--- config.mk ---
export PLATFORM = ihp-sg13g2
export DESIGN_NAME = instr_trace_fifo
export DESIGN_NICKNAME = d
export VERILOG_FILES = /design/src/rtl/instr_trace_fifo.sv
export SDC_FILE = /design/constraint.sdc
export NUM_CORES = 1
export LEC_CHECK = 0
export BUFFER_PORTS_ARGS = -buffer_cell sg13g2_buf_4
export CORE_MARGIN = 24
export CORE_UTILIZATION = 53
export DETAILED_ROUTE_END_ITERATION = 10
export PLACE_DENSITY = 0.75
export SLEW_MARGIN = 40
export SYNTH_ARGS = -nofsm -noshare
export SYNTH_HDL_FRONTEND = slang
export SYNTH_SLANG_ARGS = --single-unit
--- constraint.sdc ---
create_clock -name clk -period 4 [get_ports clk]
set_input_delay 1 -clock clk [delete_from_list [all_inputs] [get_ports clk]]
set_output_delay 1 -clock clk [all_outputs]
set_load 0.02 [all_outputs]
--- src/rtl/instr_trace_fifo.sv ---
// Instruction trace capture FIFO: samples {PC, instr} pairs while tracing, stops on the jal x0,0 halt idiom.
// Optional TRACE_TIMESTAMP_EN adds a free-running cycle stamp per entry and the rd_cycle output.
module instr_trace_fifo #(
    parameter int          DEPTH       = 16,
    parameter logic [31:0] HALT_INSTR  = 32'h0000006F,
    parameter int          HALT_REPEAT = 3
) (
    input  logic                       clk,
    input  logic                       reset,
    input  logic                       trace_en,
    input  logic [31:0]                PC_I,
    input  logic [31:0]                Instr_I,
    output logic                       rd_valid,
    input  logic                       rd_ready,
    output logic [31:0]                rd_pc,
    output logic [31:0]                rd_instr,
    output logic [$clog2(DEPTH):0]     count,
    output logic                       overflow,
    output logic [15:0]                drop_cnt,
`ifdef TRACE_TIMESTAMP_EN
    output logic [31:0]                rd_cycle,
`endif
    output logic                       halted
);

    localparam int AW = $clog2(DEPTH);
    localparam int CW = AW + 1;
    localparam int HW = $clog2(HALT_REPEAT + 1) + 1;

    typedef enum logic [1:0] {
        IDLE    = 2'd0,
        CAPTURE = 2'd1,
        HALTED  = 2'd2
    } state_t;

    state_t state;

    logic [31:0]   mem_pc    [DEPTH];
    logic [31:0]   mem_instr [DEPTH];
    logic [AW-1:0] wr_ptr;
    logic [AW-1:0] rd_ptr;
    logic [CW-1:0] count_q;
    logic [31:0]   hold_pc;
    logic [31:0]   hold_instr;
    logic [31:0]   prev_pc;
    logic [31:0]   last_push_pc;
    logic          last_push_vld;
    logic [HW-1:0] halt_cnt;
    logic [HW-1:0] halt_next;

    logic is_halt;
    logic capturing;
    logic suppress;
    logic cand;
    logic full;
    logic pop;
    logic push;
    logic drop;
    logic halt_hit;

`ifdef TRACE_TIMESTAMP_EN
    logic [31:0] cycle_cnt;
    logic [31:0] mem_cyc [DEPTH];
    logic [31:0] hold_cyc;
`endif

    // Capture is qualified by trace_en directly, so the enabling cycle is already sampled.
    assign is_halt   = (Instr_I == HALT_INSTR);
    assign capturing = trace_en && (state != HALTED);
    assign suppress  = is_halt && last_push_vld && (PC_I == last_push_pc);
    assign cand      = capturing && !suppress;
    assign full      = (count_q == CW'(DEPTH));
    assign pop       = rd_valid && rd_ready;
    assign push      = cand && (!full || pop);
    assign drop      = cand && full && !pop;

    always_comb begin
        halt_next = '0;
        if (capturing && is_halt) begin
            if ((halt_cnt != '0) && (PC_I == prev_pc))
                halt_next = halt_cnt + HW'(1);
            else
                halt_next = HW'(1);
        end
    end

    assign halt_hit = capturing && (halt_next == HW'(HALT_REPEAT));

    // Head is read straight from storage; when empty the last popped entry is held.
    assign count    = count_q;
    assign rd_valid = (count_q != '0);
    assign rd_pc    = rd_valid ? mem_pc[rd_ptr]    : hold_pc;
    assign rd_instr = rd_valid ? mem_instr[rd_ptr] : hold_instr;

    always_ff @(posedge clk) begin
        if (push) begin
            mem_pc[wr_ptr]    <= PC_I;
            mem_instr[wr_ptr] <= Instr_I;
        end
    end

    always_ff @(posedge clk or posedge reset) begin
        if (reset) begin
            state         <= IDLE;
            halted        <= 1'b0;
            wr_ptr        <= '0;
            rd_ptr        <= '0;
            count_q       <= '0;
            overflow      <= 1'b0;
            drop_cnt      <= '0;
            hold_pc       <= '0;
            hold_instr    <= '0;
            prev_pc       <= '0;
            last_push_pc  <= '0;
            last_push_vld <= 1'b0;
            halt_cnt      <= '0;
        end else begin
            prev_pc  <= PC_I;
            halt_cnt <= halt_next;

            if (push) begin
                wr_ptr        <= wr_ptr + AW'(1);
                last_push_pc  <= PC_I;
                last_push_vld <= 1'b1;
            end
            if (pop) begin
                rd_ptr     <= rd_ptr + AW'(1);
                hold_pc    <= mem_pc[rd_ptr];
                hold_instr <= mem_instr[rd_ptr];
            end
            if (push && !pop)
                count_q <= count_q + CW'(1);
            else if (pop && !push)
                count_q <= count_q - CW'(1);

            if (drop) begin
                overflow <= 1'b1;
                if (drop_cnt != 16'hFFFF)
                    drop_cnt <= drop_cnt + 16'd1;
            end

            case (state)
                IDLE: begin
                    if (halt_hit) begin
                        state  <= HALTED;
                        halted <= 1'b1;
                    end else if (trace_en) begin
                        state <= CAPTURE;
                    end
                end
                CAPTURE: begin
                    if (halt_hit) begin
                        state  <= HALTED;
                        halted <= 1'b1;
                    end else if (!trace_en) begin
                        state <= IDLE;
                    end
                end
                HALTED: begin
                    state  <= HALTED;
                    halted <= 1'b1;
                end
                default: begin
                    state  <= IDLE;
                    halted <= 1'b0;
                end
            endcase
        end
    end

`ifdef TRACE_TIMESTAMP_EN
    always_ff @(posedge clk) begin
        if (push)
            mem_cyc[wr_ptr] <= cycle_cnt;
    end

    always_ff @(posedge clk or posedge reset) begin
        if (reset) begin
            cycle_cnt <= '0;
            hold_cyc  <= '0;
        end else begin
            cycle_cnt <= cycle_cnt + 32'd1;
            if (pop)
                hold_cyc <= mem_cyc[rd_ptr];
        end
    end

    assign rd_cycle = rd_valid ? mem_cyc[rd_ptr] : hold_cyc;
`endif

endmodule

Word-level counts from Yosys, hierarchy flattened

Memories as Yosys holds them, arrays and structs flattened.
Index checks and enable logic that the tools add are counted.

Memory bits (writable): 1,024
Memories: 2
Output and inout bits: 88
Register bits after elaboration: 165

Reduce and logical (&&, ||, !) cells: 25
$add $sub $neg: 6
Muxes and demuxes: 15
Equal/unequal tests: 12

Memories:

| memory    | words | bits a word | rd ports | clocked after memory_dff | write ports | RTL line | source |
|---|---|---|---|---|---|---|---|
| mem_instr | 16    | 32          | 1        | 0                        | 1           | 39       | `logic [31:0] mem_instr [DEPTH];` |
| mem_pc    | 16    | 32          | 1        | 0                        | 1           | 38       | `logic [31:0] mem_pc [DEPTH];` |

Operators by type and width:

| operator                                          | number |
|---|---|
| == test 32 bit                                    | 2 |
| 2-to-1 mux 32 bit                                 | 2 |
| == test 32 x 7 -> 1 bit (second input constant)   | 1 |
| adder 16 x 1 -> 16 bit (second input constant)    | 1 |
| != test 16 bit (second input constant)            | 1 |
| logical AND 1 bit                                 | 13 |
| 2-to-1 mux 5 bit                                  | 2 |
| adder 4 x 1 -> 4 bit (second input constant)      | 2 |
| 2-to-1 mux 2 bit                                  | 4 |
| 2-to-1 mux 3 bit                                  | 2 |
| != test 3 bit (second input constant)             | 2 |
| case mux 2 bit (3 select lines)                   | 1 |
| adder 5 x 1 -> 5 bit (second input constant)      | 1 |
| == test 5 bit (second input constant)             | 1 |
| nonzero test 5 bit                                | 1 |
| subtractor 5 x 1 -> 5 bit (second input constant) | 1 |
| logical NOT 1 bit                                 | 4 |
| AND reduction 2 bit                               | 2 |
| adder 3 x 1 -> 3 bit (second input constant)      | 1 |
| == test 3 x 2 -> 1 bit (second input constant)    | 1 |
| 2-to-1 mux 1 bit                                  | 3 |
| nonzero test 3 bit                                | 1 |
| == test 2 x 1 -> 1 bit (second input constant)    | 1 |
| == test 2 bit (second input constant)             | 1 |
| other kinds (7)                                   | 7 |

Longest topological paths before layout

Gate-level depths: netlist (run 1).

Depth after elaboration: 10
Mapped depth: 14
Mapped depth without buffers: 7

Least setup slack after synthesis (run 1)

Ideal clock, no wire load.

Path kind: in2reg
Start point: input port Instr_I[13]
End point: memory mem_instr[2][0]
Cell stages on the path: 14
Slack: 1.493 ns
Required time: 3.878 ns
Arrival time: 2.385 ns
Cells stage by stage: buf_8 -> nor4_2 -> nand4_1 -> nor4_2 -> nand4_1 -> buf_4 -> nand3_1 -> buf_8 -> buf_16 -> nand3b_1 -> buf_8 -> buf_16 -> buf_16 -> mux2_1

Word-level cells in the longest chain between the ends: 8

Ends and longest elaborated chain:

| element                                | RTL line | source |
|---|---|---|
| start, declared                        | 12       | `input logic [31:0] Instr_I,` |
| == test 32 x 7 -> 1 bit                | 68       | `assign is_halt = (Instr_I == HALT_INSTR);` |
| logical AND 1 bit (2 in series)        | 70       | `assign suppress = is_halt && last_push_vld && (PC_I == last_push_pc);` |
| logical NOT 1 bit                      | 71       | `assign cand = capturing && !suppress;` |
| logical AND 1 bit                      | 71       |  |
| logical AND 1 bit                      | 74       | `assign push = cand && (!full \|\| pop);` |
| 2-to-1 mux 1 bit                       | 96       | `if (push) begin` |
| 2-to-1 mux 1 bit (implied by the code) | 98       | `mem_instr[wr_ptr] <= Instr_I;` |
| end, declared                          | 39       |  |

No other way between the ends.

Worst setup path after layout (run 1)

Start point: register rd_ptr[0]
End point: output port rd_pc[24]

Word-level cells in the longest chain between the ends: 2

Ends and longest elaborated chain:

| element                   | RTL line | source |
|---|---|---|
| start, declared           | 41       | `logic [AW-1:0] rd_ptr;` |
| start signal, assigned    | 127      | `rd_ptr <= rd_ptr + AW'(1);` |
| memory read (16 x 32 bit) | -        |  |
| 2-to-1 mux 32 bit         | 92       | `assign rd_pc = rd_valid ? mem_pc[rd_ptr] : hold_pc;` |
| end, declared             | 15       | `output logic [31:0] rd_pc,` |

No other way between the ends.

==> results.txt, run 1 <==
----------------------------------------------------
[Route]
  Length of the first detailed-routing pass in iterations ... 5
  Number of DRC markers in iteration 0 ... 1172
  Via-per-instance ratio ... 6.12
  Routed len/inst ... 36.7 µm
  Post-detailed-route count of antenna-violating nets ... 0
  Total length of routed wires ... 178000 µm
  Vias after detailed routing ... 29700
  DR DRC count ... 0

[Floorplanning]
  Count of inserted tapcells ... 0
  Floorplan die height ... 485 µm
  Core Area ... 0.190 mm²
  FP Rows ... 115
  Top-Level Pins ... 156
  Full die area ... 0.236 mm²
  Effective utilization at floorplan ... 53.3%
  Floorplan die width ... 485 µm

[Critical path]
  Critical path class ... reg -> out
  CP max stage delay ... 0.41 ns
  Depth of the worst register-to-register path ... 10
  Peak fanout along the critical path ... 8
  Crit-path leading delay family ... buffers and inverters
  Number of cells on the critical path ... 7
  Buf/Inv on CP ... 4
  Endpoint arrival time on the critical path ... 2.47 ns
  Crit path required time ... 3.00 ns
  Critical Path Source Type ... flip-flop
  Sequence of cells on the critical path ... buf_2, buf_2, buf_1, mux4_1, mux4_1, mux2_1, buf_4
  Critical Path Sink Type ... output port
  Slowest cell on crit path ... dfrbpq_1

[Layout]
  Fraction of final layout cells with drive strength greater than 1 ... 11.9%
  Final core utilization ... 63.1%
  Area added between synthesis and finish ... 18.4%
  Final net count ... 4908
  Post-route cell area ... 0.120 mm²
  Most common cell after layout, fill and taps aside ... dfrbpq_1
  Count of placed standard cells in the final layout, fillers left out ... 4851
  Sequential standard cell area ... 0.0582 mm²
  Fill cells ... 8173
  Footprint of the multi-input gates ... 0.0366 mm²
  Most frequent cells in the layout ... 1189 x dfrbpq_1, 1187 x mux2_1, 1024 x tiehi

[GRT]
  Via count of the first global-routing pass ... 33000
  Wire length of the first global-routing pass ... 264000 µm
  Overflow left after global routing ... 0
  Antenna violations before repair ... 0
  Total routing usage reported by global routing ... 9.63%
  Largest net degree at the start of global routing ... 17

[Timing]
  Minimum clock period after layout ... 3.47 ns
  Post-Route Skew ... 0.0125 ns
  Final hold violation count ... 0
  Count of pins over their slew limit ... 0
  Setup repair after global routing missed its margin ... no
  Pins over their fanout limit ... 2
  Final worst-path cycle share ... 86.8%
  Relative slew slack ... 68.4%
  Max Fclk ... 288 MHz
  Final setup viols ... 0
  Slew @ Worst Pin ... 0.793 ns
  Post-route setup TNS ... 0 ns

[Pwr]
  Power per Cell Area ... 423 mW/mm²
  Final Power ... 50.8 mW
  Worst IR Drop VDD ... 14.8 mV
  Leak ... 5430 nW

[Min path]
  Path type of the worst min-delay path ... reg -> reg
  Hold-critical path depth ... 2

[Outcome]
  Failing checks ... max-fanout violations
  Run status ... finished with violations

[Placed design]
  Dpl cell area ... 0.110 mm²
  Detail Placement HPWL ... 132000 µm
  Count of placed standard cells including taps ... 4640
  RePlAce Congestion ... 0.491
  Input/output buffers ... 155

[Clock network]
  Clk pin slew, worst setup/hold paths ... 0.02 ns
  CTS buffer count ... 198
  Root cell of the clock tree ... buf_16
  Number of buffers inserted to repair setup after CTS ... 0
  Total of cells resized after clock tree synthesis ... 0
  CTS max path bufs ... 4
  CTS H-tree lvls ... 5
  Hold buffers post-CTS ... 0
  Clock tree from TritonCTS ... done
  Number of sinks on the clock net ... 1189
  Worst skew pair latency ... 0.42 ns

[Synthesis]
  Sequential cell area fraction in the yosys report ... 57.5%
  Cell count after synthesis ... 3326
  Syn_area_per_cell ... 30.5 µm²
  Syn Std Cell Area ... 0.101 mm²
  Flops & latches, synth ... 1189
  Cell variety after synth ... 33
  YS warnings ... 1

[Flow run]
  Max Cap Violations ... 0

----------------------------------------------------
## metrics by stage
stage               hold WS, ns  worst slack (ns)
floorplan                 0.260              1.36
global placement          0.269             0.478
detailed placement        0.282             0.482
CTS                       0.290             0.380
global route              0.305             0.267
finish                    0.287             0.527
## metal layers
metal,wire length (µm),global-route usage (%),up-vias,part of all wire (%)
Metal4,1170,0,0,0.66
Metal3,79500,15.7,172,45
Metal2,97400,23.6,13900,55
Metal5,0,0,-,0
Metal1,-,-,15600,-
## cells by family (layout without fill, tap and decap cells)
family          count (synthesis)  after routing  share of synthesized area (%)
mux                          1507           1507                           33.3
flops                        1189           1189                           57.5
buf+inv                       394            895                           6.47
simple gates                  131            131                           1.37
xor+xnor                       91             91                           1.30
compound gates                 13             13                          0.129
other cells                     1           1025                        0.00716
## worst min-delay path, delay by kind of cell (launching register included)
family	cells	cell delay [ns]
DFF	1	0.17
AOI/OAI and AO/OA	1	0.04
buffers and inverters	1	0.03
## registers in the layout (all words and copies together) (netlist names)
signal         count
prev_pc           32
halt_cnt           3
rd_ptr             4
last_push_pc      32
overflow           1
state              2
hold_pc           32
hold_instr        32
drop_cnt          16
wr_ptr             4
mem_instr        512
halted             1
mem_pc           512
count              5
last_push_vld      1
## power by group
group          switching [mW]  internal (mW)  total (mW)
Clock                    3.67           7.61        11.3
Combinational            5.33           8.87        14.2
Sequential               1.88           23.4        25.3
## cell usage after synthesis
| library cell | n | share of area [%] |
|---|---|---|
| nor4_1 | 22 | 0.24 |
| nor2_2 | 3 | 0.032 |
| dfrbpq_1 | 1189 | 57 |
| or2_1 | 1 | 0.0089 |
| mux4_1 | 320 | 12 |
| nor4_2 | 4 | 0.086 |
| buf_4 | 58 | 0.83 |
| xor2_1 | 20 | 0.29 |
| a21o_1 | 1 | 0.013 |
| buf_8 | 82 | 1.9 |
| buf_2 | 29 | 0.26 |
| a21oi_1 | 6 | 0.054 |
| o21ai_1 | 3 | 0.027 |
| nand3b_1 | 15 | 0.19 |
| nand4_1 | 20 | 0.21 |
| xnor2_1 | 71 | 1.0 |
| nand2b_1 | 7 | 0.063 |
| nand2_1 | 17 | 0.12 |
| a22oi_1 | 2 | 0.021 |
| buf_1 | 166 | 1.2 |
| inv_1 | 9 | 0.048 |
| a221oi_1 | 1 | 0.014 |
| and2_1 | 6 | 0.054 |
| nor2_1 | 6 | 0.043 |
| mux2_1 | 1187 | 21 |
| buf_16 | 50 | 2.2 |
| nor3_1 | 6 | 0.054 |
| nor3_2 | 1 | 0.016 |
| nand3_1 | 8 | 0.072 |
| and4_1 | 4 | 0.057 |
| nor2b_1 | 5 | 0.045 |
| tiehi | 1 | 0.0072 |
| and3_1 | 6 | 0.075 |
## final cells by class
cell class / instances / area share [%]
inverter: 9 / 0.0423
multi-input combinational: 1742 / 30.5
clock buffer: 210 / 7.92
timing repair buffer: 676 / 6.83
tie: 1024 / 6.19
antenna: 1 / 0.00454
sequential: 1189 / 48.5
## final timing paths
kind,endpoint,start,slack [ns]
setup reg to reg,mem_pc[2][24]$_DFFE_PP_,last_push_pc[0]$_DFFE_PP0P_,1.38
setup / recovery,rd_pc[24],rd_ptr[0]$_DFFE_PP0P_,0.53
hold / removal,overflow$_DFFE_PP0P_,overflow$_DFFE_PP0P_,0.29
max in group asynchronous,hold_instr[26]$_DFFE_PP0P_,reset,2.18
min in group asynchronous,last_push_pc[11]$_DFFE_PP0P_,reset,0.98
hold reg to reg,overflow$_DFFE_PP0P_,overflow$_DFFE_PP0P_,0.29
(Power assumes the default switching activity.)
==> run 2, diff against run 1 <==
Settings changed: CORE_UTILIZATION 53 to 35, PLACE_DENSITY 0.75 to not set.
==> run 2 against run 1 <==
  * The run still ends with max-fanout violations unresolved
  * Sequential share of layout area fell by 0.78 points
  * Worst setup slack better by 0.070 ns
  * Power is 0.82% higher
  * Register-to-register slack improved by 0.15 ns
  * Non-clock buffer count increased by 38
  * Global-route usage down 2.6 points
  * Critical path depth unchanged
  * Clock skew grew 0.024 ns
  * Maximum frequency grew 2.1%
  * Via count is 0.31% lower
  * Clock-buffer cell count decreased by 1
  * Largest power group unchanged
  * Highest routed layer unchanged
==> results.txt, run 2 (synthesis gave the netlist of run 1 again) <==
----------------------------------------------------
[Route]
  Routed len/inst ... 38.7 µm (was 36.7 µm)
  Post-detailed-route count of antenna-violating nets ... 0 (unchanged)
  Length of the first detailed-routing pass in iterations ... 4 (was 5)
  Vias after detailed routing ... 29600 (was 29700)
  Number of DRC markers in iteration 0 ... 944 (was 1172)
  Total length of routed wires ... 189000 µm (was 178000 µm)
  Via-per-instance ratio ... 6.05 (was 6.12)
  DR DRC count ... 0 (unchanged)

[Layout]
  Most frequent cells in the layout ... 1189 x dfrbpq_1, 1187 x mux2_1, 1024 x tiehi (unchanged)
  Fraction of final layout cells with drive strength greater than 1 ... 12.4% (was 11.9%)
  Leading registers by flop count ... mem_instr (512), mem_pc (512) (unchanged)
  Area added between synthesis and finish ... 20.3% (was 18.4%)
  Most common cell after layout, fill and taps aside ... dfrbpq_1 (unchanged)
  Antenna cell count ... 0 (was 1)
  Final net count ... 4946 (was 4908)

[Outcome]
  Failing checks ... max-fanout violations (unchanged)
  Run status ... finished with violations (unchanged)

[Timing]
  Setup repair after global routing missed its margin ... no (unchanged)
  Final setup viols ... 0 (unchanged)
  Slew @ Worst Pin ... 0.693 ns (was 0.793 ns)
  Setup ws final ... 0.597 ns (was 0.527 ns)
  Relative slew slack ... 72.3% (was 68.4%)
  Post-Route Skew ... 0.0364 ns (was 0.0125 ns)
  Post-route setup TNS ... 0 ns (unchanged)
  Minimum clock period after layout ... 3.40 ns (was 3.47 ns)
  Final worst-path cycle share ... 85.1% (was 86.8%)
  Max Fclk ... 294 MHz (was 288 MHz)
  Final hold violation count ... 0 (unchanged)
  Pins over their fanout limit ... 1 (was 2)
  Count of pins over their slew limit ... 0 (unchanged)

[GRT]
  Largest net degree at the start of global routing ... 17 (unchanged)
  Metal3 global-route usage ... 12.5% (was 15.7%)
  Metal2 Usage GRT ... 15.8% (was 23.6%)
  GRT Max-Usage Layer ... Metal2 (unchanged)
  Metal4 Use GR ... 0.00833% (was 0%)
  Antenna violations before repair ... 1 (was 0)
  Via count of the first global-routing pass ... 33600 (was 33000)
  Overflow left after global routing ... 0 (unchanged)
  Total routing usage reported by global routing ... 7.01% (was 9.63%)
  Wire length of the first global-routing pass ... 277000 µm (was 264000 µm)

[Min path]
  Path type of the worst min-delay path ... reg -> reg (unchanged)
  Worst Min Path Start ... overflow$_DFFE_PP0P_ (unchanged)
  Hold-critical path depth ... 2 (unchanged)
  WHS Endpoint ... overflow$_DFFE_PP0P_ (unchanged)

[Clock network]
  Worst skew pair latency ... 0.44 ns (was 0.42 ns)
  Clock tree from TritonCTS ... done (unchanged)
  CTS H-tree lvls ... 5 (unchanged)
  Total of cells resized after clock tree synthesis ... 0 (unchanged)
  Hold buffers post-CTS ... 0 (unchanged)
  Root cell of the clock tree ... buf_16 (unchanged)
  Number of sinks on the clock net ... 1189 (unchanged)
  Number of buffers inserted to repair setup after CTS ... 0 (unchanged)
  Clk pin slew, worst setup/hold paths ... 0.02 ns (about the same)
  CTS max path bufs ... 4 (unchanged)
  CTS buffer count ... 198 (unchanged)

[Critical path]
  Crit-path leading delay family ... buffers and inverters (unchanged)
  Worst reg2reg path startpoint ... last_push_pc[28]$_DFFE_PP0P_ (was last_push_pc[0]$_DFFE_PP0P_)
  Depth of the worst register-to-register path ... 11 (was 10)
  Peak fanout along the critical path ... 8 (unchanged)
  Critical Path Sink Type ... output port (unchanged)
  Critical path class ... reg -> out (unchanged)
  Slack of the worst reg-to-reg path ... 1.53 ns (was 1.38 ns)
  Worst path most repeated cell ... mux4_1
  CP max stage delay ... 0.39 ns (was 0.41 ns)
  Critical Path Source Type ... flip-flop (unchanged)
  Slowest cell on crit path ... dfrbpq_1 (unchanged)
  Buf/Inv on CP ... 4 (unchanged)
  Worst reg2reg endpoint ... mem_pc[7][30]$_DFFE_PP_ (was mem_pc[2][24]$_DFFE_PP_)
  Endpoint arrival time on the critical path ... 2.40 ns (was 2.47 ns)
  Sequence of cells on the critical path ... buf_8, buf_2, buf_1, mux4_1, mux4_1, mux2_1, buf_4 (was buf_2, buf_2, buf_1, mux4_1, mux4_1, mux2_1, buf_4)
  Crit path required time ... 3.00 ns (about the same)

[Flow run]
  Max Cap Violations ... 0 (unchanged)

[Floorplanning]
  Core Area ... 0.287 mm² (was 0.190 mm²)
  Full die area ... 0.344 mm² (was 0.236 mm²)
  Top-Level Pins ... 156 (unchanged)
  FP Rows ... 141 (was 115)
  Floorplan die width ... 586 µm (was 485 µm)
  Effective utilization at floorplan ... 35.4% (was 53.3%)
  Floorplan die height ... 586 µm (was 485 µm)
  Count of inserted tapcells ... 0 (unchanged)

[Placed design]
  Input/output buffers ... 155 (unchanged)
  RePlAce Congestion ... 0.488 (was 0.491)
  Worst setup timing slack at the placement stage ... 0.522 ns (was 0.482 ns)
  Detail Placement HPWL ... 143000 µm (was 132000 µm)

[Pwr]
  Leak ... 11400 nW (was 5430 nW)
  Power per Cell Area ... 420 mW/mm² (was 423 mW/mm²)
  Worst IR Drop VDD ... 10.9 mV (was 14.8 mV)

----------------------------------------------------
-- run 2: through the flow --
stage               hold slack [ns]  cell area (µm²)  total power [mW]  cells  util [%]
floorplan                     0.260           109000              35.6   4349         -
global placement              0.269           112000              40.0   4678      39.2
detailed placement            0.282           112000              40.2   4678      39.2
CTS                           0.284           122000              51.7   4889      42.5
global route                  0.304           122000              53.3   4889      42.5
finish                        0.281           122000              51.2   4889      42.5
-- run 2: layout make-up --
class | count | area, µm²
clock buffers | 209 | 9480
inverters | 9 | 50.8
multi-input cells | 1742 | 36600
repair buffers | 714 | 10200
tie cells | 1024 | 7430
clock inverters | 2 | 12.7
flip-flops and latches | 1189 | 58200
fillers | 15900 | 165000
-- run 2: metal layers --
metal	wire, µm	part of all wire, %
Metal5	0	0
Metal4	1700	0.90
Metal3	91900	49
Metal2	95400	50
-- run 2: worst register-to-register path, delay by kind of cell, from the launching register on --
family	cells	stage delay, ns
xor gates and xnor gates	1	0.12
DFF	1	0.19
buffers and inverters	4	0.54
and+or+nand+nor	5	1.32
muxes	1	0.15
-- run 2: worst max-delay path by stage --
stage	depth (start not counted)	startpoint	endpoint	slack [ns]
floorplan	1	reset	count[0]$_DFFE_PP0P_	1.36
global placement	9	PC_I[28]	last_push_pc[26]$_DFFE_PP0P_	0.49
detailed placement	9	PC_I[28]	last_push_pc[18]$_DFFE_PP0P_	0.52
CTS	7	rd_ptr[0]$_DFFE_PP0P_	rd_instr[27]	0.38
global route	7	rd_ptr[0]$_DFFE_PP0P_	rd_instr[27]	0.29
finish	7	rd_ptr[0]$_DFFE_PP0P_	rd_instr[27]	0.60
-- run 2: where the power goes --
group,internal [mW],total (mW),switching [mW]
clock network,7.60,11.4,3.74
logic,9.08,14.6,5.48
registers,23.4,25.3,1.86
==> run 3, diff against run 2 <==
==> constraint.sdc (replaced) <==
create_clock -name clk -period 4 [get_ports clk]
set_input_delay 0.8 -clock clk [delete_from_list [all_inputs] [get_ports clk]]
set_output_delay 0.8 -clock clk [all_outputs]
set_load 0.02 [all_outputs]
==> run 3 against run 2 <==
  * The run still ends with max-fanout violations unresolved
  * Clock-buffer cell count unchanged
  * Maximum frequency increased by 7.4%
  * Cell area decreased by 1.6%
  * Via count decreased by 0.56%
  * Utilization decreased by 0.68 points
  * Clock skew decreased by 0.022 ns
  * Flip-flop and latch count unchanged
  * Register-to-register slack got worse by 0.19 ns
  * Wire length decreased by 0.93%
  * Worst setup slack improved by 0.23 ns
  * Critical endpoint is now rd_pc[21]
  * Largest cell class unchanged
  * Largest power group unchanged
==> results.txt, run 3 (synthesis gave the netlist of run 1 again) <==
----------------------------------------------------
[Clock network]
  Hold buffers post-CTS ... 0 (unchanged)
  Total of cells resized after clock tree synthesis ... 0 (unchanged)
  CTS H-tree lvls ... 5 (unchanged)
  Root cell of the clock tree ... buf_16 (unchanged)
  Number of buffers inserted to repair setup after CTS ... 0 (unchanged)
  Number of sinks on the clock net ... 1189 (unchanged)
  CTS max path bufs ... 4 (unchanged)
  Worst skew pair latency ... 0.43 ns (was 0.44 ns)
  Clock tree from TritonCTS ... done (unchanged)
  CTS buffer count ... 198 (unchanged)
  Clk pin slew, worst setup/hold paths ... 0.02 ns (about the same)

[Layout]
  Fraction of final layout cells with drive strength greater than 1 ... 12.1% (was 12.4%)
  Area added between synthesis and finish ... 18.4% (was 20.3%)
  Most common cell after layout, fill and taps aside ... dfrbpq_1 (unchanged)
  Antenna cell count ... 0 (unchanged)
  Fill cells ... 16000 (was 15900)
  Most frequent cells in the layout ... 1189 x dfrbpq_1, 1187 x mux2_1, 1024 x tiehi (unchanged)
  Count of placed standard cells in the final layout, fillers left out ... 4844 (was 4889)
  Sequential standard cell area ... 0.0582 mm² (unchanged)
  Leading registers by flop count ... mem_instr (512), mem_pc (512) (unchanged)
  Final net count ... 4901 (was 4946)
  Footprint of the multi-input gates ... 0.0366 mm² (unchanged)

[Timing]
  Max Fclk ... 316 MHz (was 294 MHz)
  Final hold violation count ... 0 (unchanged)
  Count of pins over their slew limit ... 0 (unchanged)
  Final worst-path cycle share ... 79.2% (was 85.1%)
  Pins over their fanout limit ... 1 (unchanged)
  Post-route setup TNS ... 0 ns (unchanged)
  Relative slew slack ... 74.6% (was 72.3%)
  Minimum clock period after layout ... 3.17 ns (was 3.40 ns)
  Slew @ Worst Pin ... 0.638 ns (was 0.693 ns)
  Post-Route Skew ... 0.0146 ns (was 0.0364 ns)
  Setup repair after global routing missed its margin ... no (unchanged)
  Final setup viols ... 0 (unchanged)

[Critical path]
  Peak fanout along the critical path ... 8 (unchanged)
  Critical Path Sink Type ... output port (unchanged)
  Critical Path Source Type ... flip-flop (unchanged)
  Worst reg2reg endpoint ... hold_pc[8]$_DFFE_PP0P_ (was mem_pc[7][30]$_DFFE_PP_)
  Critical path class ... reg -> out (unchanged)
  Depth of the worst register-to-register path ... 9 (was 11)
  Crit path required time ... 3.20 ns (was 3.00 ns)
  Worst reg2reg path startpoint ... count[0]$_DFFE_PP0P_ (was last_push_pc[28]$_DFFE_PP0P_)
  Slack of the worst reg-to-reg path ... 1.34 ns (was 1.53 ns)
  Endpoint arrival time on the critical path ... 2.37 ns (was 2.40 ns)

[GRT]
  Total routing usage reported by global routing ... 6.93% (was 7.01%)
  Largest net degree at the start of global routing ... 17 (unchanged)
  Overflow left after global routing ... 0 (unchanged)
  Wire length of the first global-routing pass ... 275000 µm (was 277000 µm)
  Antenna violations before repair ... 0 (was 1)
  Via count of the first global-routing pass ... 33300 (was 33600)

[Min path]
  WHS Endpoint ... state[1]$_DFFE_PP0P_ (was overflow$_DFFE_PP0P_)
  Path type of the worst min-delay path ... reg -> reg (unchanged)
  Hold-critical path depth ... 1 (was 2)
  Worst Min Path Start ... state[0]$_DFFE_PP0P_ (was overflow$_DFFE_PP0P_)

[Route]
  Routed Metal3 length ... 90200 µm (was 91900 µm)
  Post-detailed-route count of antenna-violating nets ... 0 (unchanged)
  Vias after detailed routing ... 29400 (was 29600)
  Number of DRC markers in iteration 0 ... 1020 (was 944)
  Routed len/inst ... 38.7 µm (about the same)
  Total length of routed wires ... 187000 µm (was 189000 µm)
  Metal2 wire length ... 96600 µm (was 95400 µm)
  Length of the first detailed-routing pass in iterations ... 4 (unchanged)
  Via-per-instance ratio ... 6.08 (was 6.05)
  DR DRC count ... 0 (unchanged)
  Metal4 layer wire length in the routed design ... 478 µm (was 1700 µm)

[Placed design]
  Input/output buffers ... 155 (unchanged)
  Detail Placement HPWL ... 140000 µm (was 143000 µm)
  RePlAce Congestion ... 0.488 (unchanged)
  Count of placed standard cells including taps ... 4633 (was 4678)

[Pwr]
  Worst IR Drop VDD ... 5.35 mV (was 10.9 mV)
  Power per Cell Area ... 425 mW/mm² (was 420 mW/mm²)
  Leak ... 11400 nW (about the same)

[Floorplanning]
  FP Rows ... 141 (unchanged)
  Top-Level Pins ... 156 (unchanged)
  Full die area ... 0.344 mm² (unchanged)
  Floorplan die width ... 586 µm (unchanged)
  Effective utilization at floorplan ... 35.4% (unchanged)
  Floorplan die height ... 586 µm (unchanged)
  Core Area ... 0.287 mm² (unchanged)
  Count of inserted tapcells ... 0 (unchanged)

[Outcome]
  Failing checks ... max-fanout violations (unchanged)
  Run status ... finished with violations (unchanged)

[Flow run]
  Max Cap Violations ... 0 (unchanged)

----------------------------------------------------
## run 3: cell count changes in the layout (fill, tap and decap cells not counted), sizes merged
cell	delta
buf	-45
## run 3: stage by stage
stage	cell area [µm²]	util, %	total power, mW	hold WS [ns]	setup WS [ns]
after floorplan	109000	-	35.6	0.260	0.186
after global placement	111000	38.5	39.8	0.267	0.557
after detailed placement	111000	38.5	40.0	0.280	0.488
after CTS	120000	41.9	51.5	0.288	0.631
after global routing	120000	41.9	53.0	0.305	0.543
final	120000	41.9	51.0	0.285	0.832
## run 3: how the worst max path moves through the flow
stage                          startpoint  slack (ns)                          to  depth (start not counted)
finish              rd_ptr[0]$_DFFE_PP0P_        0.83                   rd_pc[21]                          8
detailed placement            Instr_I[27]        0.49     mem_pc[1][31]$_DFFE_PP_                         12
global route        rd_ptr[0]$_DFFE_PP0P_        0.54                   rd_pc[21]                          8
CTS                 rd_ptr[0]$_DFFE_PP0P_        0.63                   rd_pc[21]                          8
floorplan                           reset        0.19        count[0]$_DFFE_PP0P_                          1
global placement              Instr_I[27]        0.56  mem_instr[6][13]$_DFFE_PP_                         12
## run 3: critical path: stages, from the launching register on
cell and delay [ns]:
dfrbpq_1 0.22, buf_8 0.13, buf_2 0.20, buf_1 0.34
buf_1 0.29, mux4_1 0.29, mux4_1 0.22, mux2_1 0.13
buf_4 0.09
## run 3: layout make-up
class | count | share of cell area, %
inverter | 9 | 0.0408
clock inverter | 2 | 0.0106
tie | 1024 | 6.19
sequential | 1189 | 48.5
clock buffer | 209 | 7.90
timing repair buffer | 669 | 6.86
multi-input combinational | 1742 | 30.5
## run 3: where the power goes
part           total [mW]  internal, mW  switching, mW
registers            25.3          23.4           1.84
logic                14.4          8.88           5.52
clock network        11.4          7.60           3.74
total                51.0          39.9           11.1
## run 3: metal layers
layer   part of all wire (%)  up-vias  track usage [%]
Metal1                     -    15600                -
Metal2                    52    13700             15.7
Metal3                    48       99             12.3
Metal4                  0.26        2                0
Metal5                0.0037        -                0
